==> src/rtl/phys_reg_free_list_if.sv <==
// Allocation / free handshake between the rename stage and the physical register free list.
// The master side is the rename logic; the slave side is the free list.
interface phys_reg_free_list_if #(
    parameter int p_phys_addr_bits = 6
);
    logic [p_phys_addr_bits-1:0] alloc_preg;
    logic                        alloc_en;
    logic                        alloc_rdy;
    logic [p_phys_addr_bits-1:0] free_preg;
    logic                        free_val;

    modport master (
        input  alloc_preg,
        input  alloc_rdy,
        output alloc_en,
        output free_preg,
        output free_val
    );

    modport slave (
        output alloc_preg,
        output alloc_rdy,
        input  alloc_en,
        input  free_preg,
        input  free_val
    );
endinterface

==> src/rtl/phys_reg_free_list.sv <==
// Circular FIFO of free physical registers feeding rename allocation.
// Self-seeds with pregs 32..N-1 after reset; reclaims commit ppregs.
module phys_reg_free_list #(
    parameter int p_num_phys_regs  = 64,
    parameter int p_phys_addr_bits = $clog2(p_num_phys_regs),
    localparam int CAP = p_num_phys_regs - 32,
    localparam int CW  = $clog2(CAP + 1),
    localparam int PW  = (CAP > 1) ? $clog2(CAP) : 1
) (
    input  logic                 clk,
    input  logic                 rst,
    phys_reg_free_list_if.slave  fl,
    output logic [CW-1:0]        num_free,
    output logic                 err
);
    localparam int AW = p_phys_addr_bits;

    typedef enum logic {
        S_INIT,
        S_RUN
    } state_e;

    state_e         state_q;
    state_e         state_d;
    logic [PW-1:0]  init_q;
    logic [PW-1:0]  head_q;
    logic [PW-1:0]  tail_q;
    logic [CW-1:0]  count_q;
    logic           err_q;
    logic [AW-1:0]  mem [CAP];

    logic           rdy;
    logic           full;
    logic           pop;
    logic           wr_en;
    logic [AW-1:0]  wr_data;
    logic           set_err;

    // Capacity need not be a power of two, so wrap explicitly.
    function automatic logic [PW-1:0] inc(input logic [PW-1:0] p);
        return (p == PW'(CAP - 1)) ? '0 : p + PW'(1);
    endfunction

    assign full = (count_q == CW'(CAP));

    always_comb begin
        state_d = state_q;
        rdy     = 1'b0;
        pop     = 1'b0;
        wr_en   = 1'b0;
        wr_data = fl.free_preg;
        set_err = 1'b0;
        case (state_q)
            S_INIT: begin
                wr_en   = 1'b1;
                wr_data = AW'(32) + AW'(init_q);
                set_err = fl.alloc_en | fl.free_val;
                if (init_q == PW'(CAP - 1)) begin
                    state_d = S_RUN;
                end
            end
            S_RUN: begin
                rdy     = (count_q != '0);
                pop     = fl.alloc_en & rdy;
                // An alloc in the same cycle frees a slot, so a full push is legal then.
                wr_en   = fl.free_val & (~full | pop);
                set_err = (fl.alloc_en & ~rdy)
                        | (fl.free_val & full & ~pop);
            end
            default: begin
                state_d = S_INIT;
            end
        endcase
    end

    always_ff @(posedge clk or negedge rst) begin
        if (!rst) begin
            state_q <= S_INIT;
            init_q  <= '0;
            head_q  <= '0;
            tail_q  <= '0;
            count_q <= '0;
            err_q   <= 1'b0;
        end else begin
            state_q <= state_d;
            if (state_q == S_INIT) begin
                init_q <= inc(init_q);
            end
            if (pop) begin
                head_q <= inc(head_q);
            end
            if (wr_en) begin
                tail_q <= inc(tail_q);
            end
            case ({wr_en, pop})
                2'b10:   count_q <= count_q + CW'(1);
                2'b01:   count_q <= count_q - CW'(1);
                default: count_q <= count_q;
            endcase
            err_q <= err_q | set_err;
        end
    end

    always_ff @(posedge clk) begin
        if (wr_en) begin
            mem[tail_q] <= wr_data;
        end
    end

    assign fl.alloc_rdy  = rdy;
    assign fl.alloc_preg = mem[head_q];
    assign num_free      = count_q;
    assign err           = err_q;
endmodule

==> src/flat_wrapper.sv <==
// flat-port wrapper written by rule: the top's interface ports become plain ports
module phys_reg_free_list_flat 
#(
    parameter int p_num_phys_regs  = 64,
    parameter int p_phys_addr_bits = $clog2(p_num_phys_regs),
    localparam int CAP = p_num_phys_regs - 32,
    localparam int CW  = $clog2(CAP + 1),
    localparam int PW  = (CAP > 1) ? $clog2(CAP) : 1
)
  (clk, rst, num_free, err, fl_alloc_preg, fl_alloc_rdy, fl_alloc_en, fl_free_preg, fl_free_val);
  phys_reg_free_list_if #(.p_phys_addr_bits(p_phys_addr_bits)) fl_i ();
  input  logic clk;
  input  logic rst;
  output logic [CW-1:0] num_free;
  output logic err;
  output wire logic [$bits(fl_i.alloc_preg)-1:0] fl_alloc_preg;
  output wire logic [$bits(fl_i.alloc_rdy)-1:0] fl_alloc_rdy;
  input wire logic [$bits(fl_i.alloc_en)-1:0] fl_alloc_en;
  input wire logic [$bits(fl_i.free_preg)-1:0] fl_free_preg;
  input wire logic [$bits(fl_i.free_val)-1:0] fl_free_val;
  assign fl_alloc_preg = fl_i.alloc_preg;
  assign fl_alloc_rdy = fl_i.alloc_rdy;
  assign fl_i.alloc_en = fl_alloc_en;
  assign fl_i.free_preg = fl_free_preg;
  assign fl_i.free_val = fl_free_val;
  phys_reg_free_list #(.p_num_phys_regs(p_num_phys_regs), .p_phys_addr_bits(p_phys_addr_bits)) u_core (.clk(clk), .rst(rst), .fl(fl_i), .num_free(num_free), .err(err));
endmodule
==> config.mk <==
export PLATFORM = ihp-sg13g2
export DESIGN_NAME = phys_reg_free_list_flat
export DESIGN_NICKNAME = d
export VERILOG_FILES = /design/src/rtl/phys_reg_free_list_if.sv /design/src/rtl/phys_reg_free_list.sv /design/src/flat_wrapper.sv
export SDC_FILE = /design/constraint.sdc
export NUM_CORES = 1
export LEC_CHECK = 0
export BUFFER_PORTS_ARGS = -buffer_cell sg13g2_buf_2
export CELL_PAD_IN_SITES_DETAIL_PLACEMENT = 1
export CELL_PAD_IN_SITES_GLOBAL_PLACEMENT = 1
export CORE_MARGIN = 17
export CORE_UTILIZATION = 49
export CTS_BUF_LIST = sg13g2_buf_4
export DETAILED_ROUTE_END_ITERATION = 12
export GPL_TIMING_DRIVEN = 1
export PLACE_DENSITY = 0.83
export SLEW_MARGIN = 20
export SYNTH_ARGS = -nofsm -noshare
export SYNTH_HDL_FRONTEND = slang
export SYNTH_SLANG_ARGS = --single-unit
==> constraint.sdc <==
create_clock -name clk -period 1.5 [get_ports clk]
set_input_delay 0.075 -clock clk [delete_from_list [all_inputs] [get_ports clk]]
set_output_delay 0.075 -clock clk [all_outputs]
set_load 0.03 [all_outputs]
==> results of run 1 <==
## power breakdown
group	internal [mW]	total (mW)	switching (mW)
clock network	1.23	2.61	1.38
registers	9.49	10.1	0.591
logic	3.52	6.26	2.74
total	14.2	19.0	4.71
## worst paths after layout
path,endpoint,depth (start not counted)
worst max-delay path,fl_alloc_preg[3],8
max in group asynchronous,u_core.head_q[3],3
worst min-delay path,u_core.mem[13][0],3
worst max register to register,u_core.mem[3][3],7
worst min register to register,u_core.init_q[2],1
min in group asynchronous,u_core.num_free[0],2
## area by class of cell
cell class	instances	share of cell area, %
clock buffers	49	3.20
clock inverters	17	0.416
inverters	7	0.171
multi-input cells	490	35.2
flip-flops and latches	215	47.4
tie cells	192	6.27
repair buffers	138	7.32
## cell usage in the layout, fill, tap and decap left out, types with 24 or more instances in the layout
master and count:
buf_2 34, nor2_1 38, buf_1 70, dfrbpq_1 213, mux2_1 244, inv_1 24, mux4_1 24, buf_8 24
nand2_2 25, buf_4 53, tiehi 192
## registers in the layout, indices dropped and copies added (netlist names)
signal and cells:
u_core.mem 192, u_core.err 1, u_core.init_q 5, u_core.tail_q 5, u_core.head_q 5, u_core.num_free 6
u_core.state_q 1
## kinds of logic (layout without fill, tap and decap cells)
group	count (synthesis)	count (layout)	synth area share (%)
DFF	215	215	55.6
muxes	269	269	28.3
and+or+nand+nor	161	161	8.11
xor gates and xnor gates	21	21	1.61
other	1	192	0.0383
AOI/OAI and AO/OA	39	39	2.27
buffers and inverters	83	211	4.09
## stage by stage
step           worst slack (ns)  setup TNS [ns]  util [%]
2_1_floorplan           0.00933               0         -
4_1_cts                  -0.230           -1.29      57.8
5_1_grt                  -0.320           -1.73      58.7
6_report                 -0.202          -0.947      58.7
3_5_place_dp             0.0614               0      55.0
3_3_place_gp             0.0749               0      55.0
## worst max-delay path: stages, from the launching register on
cell      delay, ns
dfrbpq_2       0.22
buf_8          0.11
buf_1          0.08
mux2_1         0.17
nor2_1         0.10
nor4_2         0.09
a221oi_1       0.22
nand2_2        0.14
buf_8          0.12
## what timing repair did
| item | CTS | global route |
|---|---|---|
| endpoints found under the setup margin | 6 | 56 |
| hold endpoints to repair | 7 | 0 |
| pin swaps | 11 | 21 |
| setup buffers | 2 | 10 |
| gates cloned | 0 | 0 |
| gates resized for setup | 34 | 38 |
| hold buffers | 3 | 0 |
## layer usage
layer	part of all wire, %	vias to the layer above	track usage [%]
Metal1	-	3445	-
Metal2	55	3005	21.6
Metal3	43	102	13.7
Metal4	1.7	10	0
Metal5	0.18	-	0
==> run metrics, run 1 <==
status=complete, but fails checks; failing checks=negative setup slack; fin. max-slew vios=0; share of cells above drive strength 1=16.1%; diode count=0; vias in the first global route=7297; Filler Cell Count=2205; die span in x=231 um; R2R setup slack=0.08 ns; fmax=0.588 GHz; post-DP HPWL=approximately 25000 um; cell with the most instances after synthesis=mux2_1; worst-skew pair later-pin latency=0.38 ns; Metal4 WL=~600 um; initial core utilization=between 50% and 60%; RSZ-0062 raised after global routing=yes; WL per Instance=31.3 um; area grow syn2layout=17.3%; final hold vios=0; Setup CP Type=reg2out; Post-Syn Area=0.0189 mm2; Crit Path Max Fanout=8; RePlAce Congestion=0.464; max-fanout violation count=0; largest net degree at the start of global routing=9; HP Start=fl_free_preg[0]; Setup Viol. Count Final=6; fin nets=1100; Metal3 wire length=15100 um; DRT iter0 DRCs=269; placed cell area=~0.021 mm2; # rows=51; Top FF cell, synth=dfrbpq_1; Final Power=19.0 mW; Final ANT Viol Nets=0; cell area after layout=0.0222 mm2; placed cells=1038; Tapcell Cnt=0; P_leak=1020 nW; Vias=~6600; htree depth=3; DRC Markers=0; final worst setup slack=-0.202 ns; CTS Buf Count=46; Final Cycle Share=113%; sequential share of the synthesized area=55.6%; Synth Area per Inst=24.0 um2; clock sink count=215; DR vias/cell=5.92; CTS tree=built; clk_skew=around 0.026 ns; Worst Tran Pin Value=0.522 ns; Critical path origin=u_core.head_q[1]; class of the worst hold path=in2reg; R2R Path Start=u_core.num_free[0]; register bit count reported by yosys=about 220; slew margin rel.=79.2%; total gr overflow=0; min Tclk post-route=around 1.7 ns; post-route insts no fill=between 1000 and 1500; worst hold margin=between 0.15 and 0.2 ns; max cap viols=0; WL final=34700 um; CTS Buffer Depth=3; Port Buffer Count=23; io pins=24; maximum vdd drop=11.4 mV; first-pass GRT wire length=between 50000 and 60000 um; wl on Metal2=about 19000 um; first-pass detailed-route iteration total=4; Worst Setup End Kind=output pin; WP data required=1.42 ns; Synth area leaders=dfrbpq_1 56%, mux2_1 23%, mux4_1 4.8%; synth cell count leaders=245 x mux2_1, 215 x dfrbpq_1, 48 x buf_1; FF+latch area=0.0105 mm2; clock slew at reported path FFs=0.05 ns; Die H=around 230 um; area leader, netlist=dfrbpq_1; Root Buffer=buf_4; Netlist cell types=34; initial antenna violation count=0; Pwr Density=853 mW/mm2; crit path DAT=1.63 ns; Mapped Cells=789; global-route usage over all layers=8.60%; core area=0.0378 mm2; Worst Setup Start Kind=flip-flop; top-area cell type share of the netlist area=55.6%; die area=~0.053 mm2; Ys Warns=1; area of the multi-input gates=0.00782 mm2
Power figures use the tool's default switching activity.
==> run 2: changes to the inputs <==
--- a/config.mk
+++ b/config.mk
@@ -14,6 +14,7 @@
 export DETAILED_ROUTE_END_ITERATION = 12
 export GPL_TIMING_DRIVEN = 1
 export PLACE_DENSITY = 0.83
+export RECOVER_POWER = 25
 export SLEW_MARGIN = 20
 export SYNTH_ARGS = -nofsm -noshare
 export SYNTH_HDL_FRONTEND = slang
==> run 2 against run 1 <==
The flow still finishes with violations (negative setup slack). Sequential share of layout area is 0.16 points higher. Power is 0.23% lower. Worst hold slack worse by 0.0016 ns. Clock power hardly changed. Utilization is 0.19 points lower. Sequential power hardly changed. Combinational power hardly changed. Setup slack worse by 0.0029 ns. Critical path type unchanged. Largest power group unchanged. Highest routed layer is now Metal4.
==> run metrics, run 2 (synthesis results as in run 1) <==
status=complete, but fails checks; failing checks=negative setup slack; Tapcell Cnt=0 (unchanged); post-route insts no fill=1108 (unchanged); Worst Setup Start Kind=flip-flop; htree depth=3 (unchanged); initial core utilization=50.1% (unchanged); Die H=231 um (unchanged); Final Cycle Share=114% (+0.19 points); fin nets=1100 (unchanged); Metal3 wire length=15100 um (about the same); Vias=6503 (-0.90%); share of cells above drive strength 1=14.8% (-1.3 points); core area=0.0378 mm2 (unchanged); class of the worst hold path=in2reg; Crit Path Max Fanout=8 (unchanged); DRC Markers=0 (unchanged); die area=0.0532 mm2 (unchanged); commonest non-fill, non-tap cells in the layout=244 x mux2_1, 213 x dfrbpq_1, 192 x tiehi; Worst Tran Pin Value=0.588 ns (+0.0659 ns); max-fanout violation count=0 (unchanged); largest register by flop count=u_core.mem; WL per Instance=31.3 um (-0.14%); # rows=51 (unchanged); initial antenna violation count=0 (unchanged); Top Layer Used=Metal4; WP data required=1.42 ns (about the same); max FFs per register=192 (unchanged); final worst setup slack=-0.205 ns (-0.00287 ns); max incr delay on CP=0.22 ns (about the same); max cap viols=0 (unchanged); CP Cell Sequence=buf_8 > buf_1 > mux2_1 > nor2_1 > nor4_2 > a221oi_1 > nand2_2 > buf_8; first-pass GRT wire length=53300 um (unchanged); maximum vdd drop=11.4 mV (about the same); most frequent CP cell=buf_8; clock sink count=215 (unchanged); Setup Viol. Count Final=36 (+30); fin. max-slew vios=0 (unchanged); worst hold margin=0.156 ns (-0.00160 ns); diode count=0 (unchanged); Worst Setup End Kind=output pin; WL final=34600 um (-0.14%); Final ANT Viol Nets=0 (unchanged); CTS Buf Count=46 (unchanged); Setup CP Type=reg2out; global-route usage over all layers=8.60% (unchanged); Port Buffer Count=23 (unchanged); dpl ws=0.0614 ns (unchanged); clock slew at reported path FFs=0.05 ns (about the same); Root Buffer=buf_4; wl on Metal2=18800 um (-0.59%); largest net degree at the start of global routing=9 (unchanged); most common library cell in the layout ignoring fill and taps=mux2_1; vias in the first global route=7297 (unchanged); first-pass detailed-route iteration total=4 (unchanged); worst-skew pair later-pin latency=0.39 ns (about the same); slew margin rel.=76.6% (-2.6 points); slowest CP cell=dfrbpq_2; die span in x=231 um (unchanged); final hold vios=0 (unchanged); CTS Buffer Depth=3 (unchanged); total gr overflow=0 (unchanged); RePlAce Congestion=0.464 (unchanged); post-layout util=58.5% (-0.19 points); fmax=0.587 GHz (-0.17%); DR vias/cell=5.87 (-0.90%); area grow syn2layout=16.9%; post-DP HPWL=25300 um (unchanged); P_leak=1030 nW (+0.36%); placed cells=1038 (unchanged); clk_skew=0.0242 ns (-0.00154 ns); DRT iter0 DRCs=295 (+9.7%); RSZ-0062 raised after global routing=yes; crit path DAT=1.63 ns (about the same); min Tclk post-route=1.70 ns (+0.00287 ns); io pins=24 (unchanged); Pwr Density=854 mW/mm2 (about the same); Metal4 WL=715 um (+19%); CTS tree=built
## run 2: power by group
group | internal (mW) | switching [mW]
sequential | 9.49 | 0.587
clock | 1.23 | 1.37
combinational | 3.50 | 2.72
## run 2: critical path: cells and delay by family (launching register included)
| kind | cells | cell delay (ns) |
|---|---|---|
| buf+inv | 3 | 0.31 |
| mux | 1 | 0.17 |
| simple gates | 3 | 0.33 |
| compound gates | 1 | 0.22 |
| flops | 1 | 0.22 |
## run 2: worst paths after layout
path,from,to,slack (ns),cells after the start
worst min-delay path,fl_free_preg[0],u_core.mem[13][0],0.16,3
worst min register to register,u_core.init_q[2],u_core.init_q[2],0.30,1
min in group asynchronous,rst,u_core.num_free[0],0.41,2
max in group asynchronous,rst,u_core.head_q[3],0.80,3
worst max register to register,u_core.num_free[3],u_core.head_q[4],-0.15,6
worst max-delay path,u_core.head_q[1],fl_alloc_preg[3],-0.20,8
## run 2: final cells by class
| cell class | count | area (um2) |
|---|---|---|
| fill | 2209 | 15700 |
| clock inverter | 17 | 92.5 |
| sequential | 215 | 10500 |
| tie | 192 | 1390 |
| clock buffer | 49 | 711 |
| multi-input combinational | 490 | 7790 |
| inverter | 7 | 38.1 |
| timing repair buffer | 138 | 1590 |
## run 2: layer usage
metal | up-vias | GRT usage [%]
Metal1 | 3441 | -
Metal2 | 2991 | 21.6
Metal3 | 71 | 13.7
Metal4 | 0 | 0
Metal5 | - | 0
## run 2: timing repair
action | CTS | global route
hold buffers | 3 | 0
hold endpoints to repair | 7 | 0
gates resized for setup | 34 | 38
pin swaps | 11 | 21
setup endpoints to repair | 6 | 56
setup buffers | 2 | 10
## run 2: per-stage QoR
| step | power, mW | area (um2) | TNS, ns |
|---|---|---|---|
| floorplan | 14.0 | 20300 | 0 |
| global placement | 15.4 | 20800 | 0 |
| detailed placement | 15.5 | 20800 | 0 |
| CTS | 18.6 | 21900 | -1.29 |
| global route | 19.8 | 22100 | -12.59 |
| finish | 18.9 | 22100 | -2.15 |
==> run 3: changes to the inputs <==
--- a/config.mk
+++ b/config.mk
@@ -9,11 +9,11 @@
 export CELL_PAD_IN_SITES_DETAIL_PLACEMENT = 1
 export CELL_PAD_IN_SITES_GLOBAL_PLACEMENT = 1
 export CORE_MARGIN = 17
-export CORE_UTILIZATION = 49
+export CORE_UTILIZATION = 58
 export CTS_BUF_LIST = sg13g2_buf_4
 export DETAILED_ROUTE_END_ITERATION = 12
 export GPL_TIMING_DRIVEN = 1
-export PLACE_DENSITY = 0.83
+export PLACE_DENSITY = 0.93
 export RECOVER_POWER = 25
 export SLEW_MARGIN = 20
 export SYNTH_ARGS = -nofsm -noshare
==> constraint.sdc (replaced) <==
create_clock -name clk -period 2.17 [get_ports clk]
set_input_delay 0.1085 -clock clk [delete_from_list [all_inputs] [get_ports clk]]
set_output_delay 0.1085 -clock clk [all_outputs]
set_load 0.03 [all_outputs]
==> run 3 against run 2 <==
The run now ends clean. Die area fell by 13%. Largest power group unchanged. Via count is 1.5% lower. Largest cell class unchanged. Power is 35% lower. Highest routed layer unchanged.
==> run metrics, run 3 (synthesis results as in run 1) <==
status=finished clean; Crit Path Max Fanout=7 (-1); fin. max-slew vios=0 (unchanged); RSZ-0062 raised after global routing=no; diode count=0 (unchanged); slew margin rel.=77.1% (+0.54 points); min Tclk post-route=~2.0 ns; CP top delay family=buffers and inverters; initial core utilization=59.2% (+9.2 points); Port Buffer Count=23 (unchanged); WP data required=2.06 ns (+0.64 ns); Setup Viol. Count Final=0 (-100%); R2R setup slack=0.31 ns (+0.46 ns); wl on Metal2=18100 um (-3.8%); die area=0.0461 mm2 (-13%); post-layout util=65.8% (+7.2 points); worst hold margin=0.0317 ns (-0.124 ns); placed cells=990 (-4.6%); most common library cell in the layout ignoring fill and taps=mux2_1; htree depth=3 (unchanged); clock slew at reported path FFs=0.05 ns (about the same); post-route insts no fill=1053 (-5.0%); FF+latch area=0.0105 mm2 (about the same); Root Buffer=buf_4; final hold vios=0 (unchanged); Metal4 WL=963 um (+35%); WL final=33200 um (-4.2%); worst-skew pair later-pin latency=0.39 ns (about the same); commonest non-fill, non-tap cells in the layout=245 x mux2_1, 215 x dfrbpq_1, 192 x tiehi; Final ANT Viol Nets=0 (unchanged); io pins=24 (unchanged); Worst Setup Start Kind=flip-flop; share of cells above drive strength 1=9.50% (-5.3 points); CP Cell Sequence=buf_2 > buf_2 > mux4_1 > a221oi_1 > nand2_1 > buf_2; class of the worst hold path=in2reg; clk_skew=0.0206 ns (-0.00364 ns); initial antenna violation count=0 (unchanged); first-pass GRT wire length=51700 um (-3.1%); # rows=47 (-7.8%); dpl ws=0.471 ns (+0.410 ns); first-pass detailed-route iteration total=5 (+1); post-DP HPWL=24900 um (-1.9%); DRT iter0 DRCs=323 (+9.5%); P_leak=702 nW (-32%); global-route usage over all layers=9.79% (+1.2 points); fmax=around 0.51 GHz; CTS tree=built; max-fanout violation count=0 (unchanged); Metal3 wire length=14100 um (-6.6%); cell area after layout=0.0210 mm2 (-5.0%); CP Buf/Inv Count=3 (unchanged); CTS Buf Count=46 (unchanged); max cap viols=0 (unchanged); Final Cycle Share=90.0%; Worst Tran Pin Value=0.574 ns (-0.0136 ns); Final Power=12.3 mW (-35%); fin nets=1048 (-4.7%); DR vias/cell=6.09 (+3.7%); crit path DAT=1.84 ns (+0.21 ns); die span in x=215 um (-6.9%); area grow syn2layout=11.0%; RePlAce Congestion=0.462 (-0.41%); Filler Cell Count=1830 (-17%); core area=0.0320 mm2 (-16%); area of the multi-input gates=0.00761 mm2 (-2.3%); WL per Instance=31.5 um (+0.79%); max FFs per register=192 (unchanged); Die H=215 um (-6.9%); placed cell area=0.0203 mm2 (-2.7%); clock sink count=215 (unchanged); Setup CP Type=reg2out; slowest CP cell=dfrbpq_1; Tapcell Cnt=0 (unchanged); CTS Buffer Depth=3 (unchanged); total gr overflow=0 (unchanged); most frequent CP cell=buf_2; DRC Markers=0 (unchanged); largest register by flop count=u_core.mem; max incr delay on CP=0.28 ns (+0.06 ns); final worst setup slack=0.217 ns (+0.422 ns); largest net degree at the start of global routing=9 (unchanged); Pwr Density=583 mW/mm2 (-32%); Worst Setup End Kind=output pin; setup TNS=0 ns (+2.15 ns); vias in the first global route=7150 (-2.0%); maximum vdd drop=4.68 mV (-59%); Vias=6408 (-1.5%)
[run 3: cell count changes in the layout (fill, tap and decap cells not counted), sizes merged]
cell / before / now
dlygate4sd3: 3 / 0
buf: 184 / 135
inv: 24 / 21
[run 3: cell type report]
| cell class | count | share of cell area [%] |
|---|---|---|
| multi-input cells | 490 | 36.2 |
| clock buffers | 49 | 3.38 |
| inverters | 7 | 0.181 |
| repair buffers | 86 | 3.17 |
| flip-flops and latches | 215 | 50.1 |
| clock inverters | 14 | 0.397 |
| tie cells | 192 | 6.63 |
[run 3: worst paths after layout]
kind                                      to               start  cells past startpoint
hold / removal              u_core.head_q[0]         fl_alloc_en                      4
min in group asynchronous   u_core.head_q[0]                 rst                      2
setup / recovery            fl_alloc_preg[0]    u_core.head_q[0]                      6
setup reg to reg           u_core.mem[23][2]  u_core.num_free[3]                      6
hold reg to reg             u_core.init_q[0]    u_core.init_q[0]                      1
max in group asynchronous   u_core.head_q[1]                 rst                      3
[run 3: worst register-to-register path, stage by stage, from the launching register on]
cell      delay, ns
dfrbpq_1       0.24
or4_1          0.28
nor4_1         0.38
buf_1          0.31
nor3_2         0.12
nand2_1        0.20
mux2_1         0.21
[run 3: routing by layer]
layer	global-route usage, %	share of wire, %	vias up
Metal1	-	-	3325
Metal2	24.8	55	2967
Metal3	15.1	42	116
Metal4	0.344	2.9	0
Metal5	0	0	-
[run 3: repair_timing]
action	4_1_cts	5_1_grt
setup buffers	0	0
endpoints found under the setup margin	0	4
hold buffers	0	0
gates resized for setup	0	4
[run 3: report_power, final]
group | switching, mW | total (mW) | internal (mW)
clock network | 0.955 | 1.81 | 0.852
registers | 0.427 | 6.98 | 6.56
logic | 1.68 | 3.46 | 1.78
total | 3.06 | 12.3 | 9.19
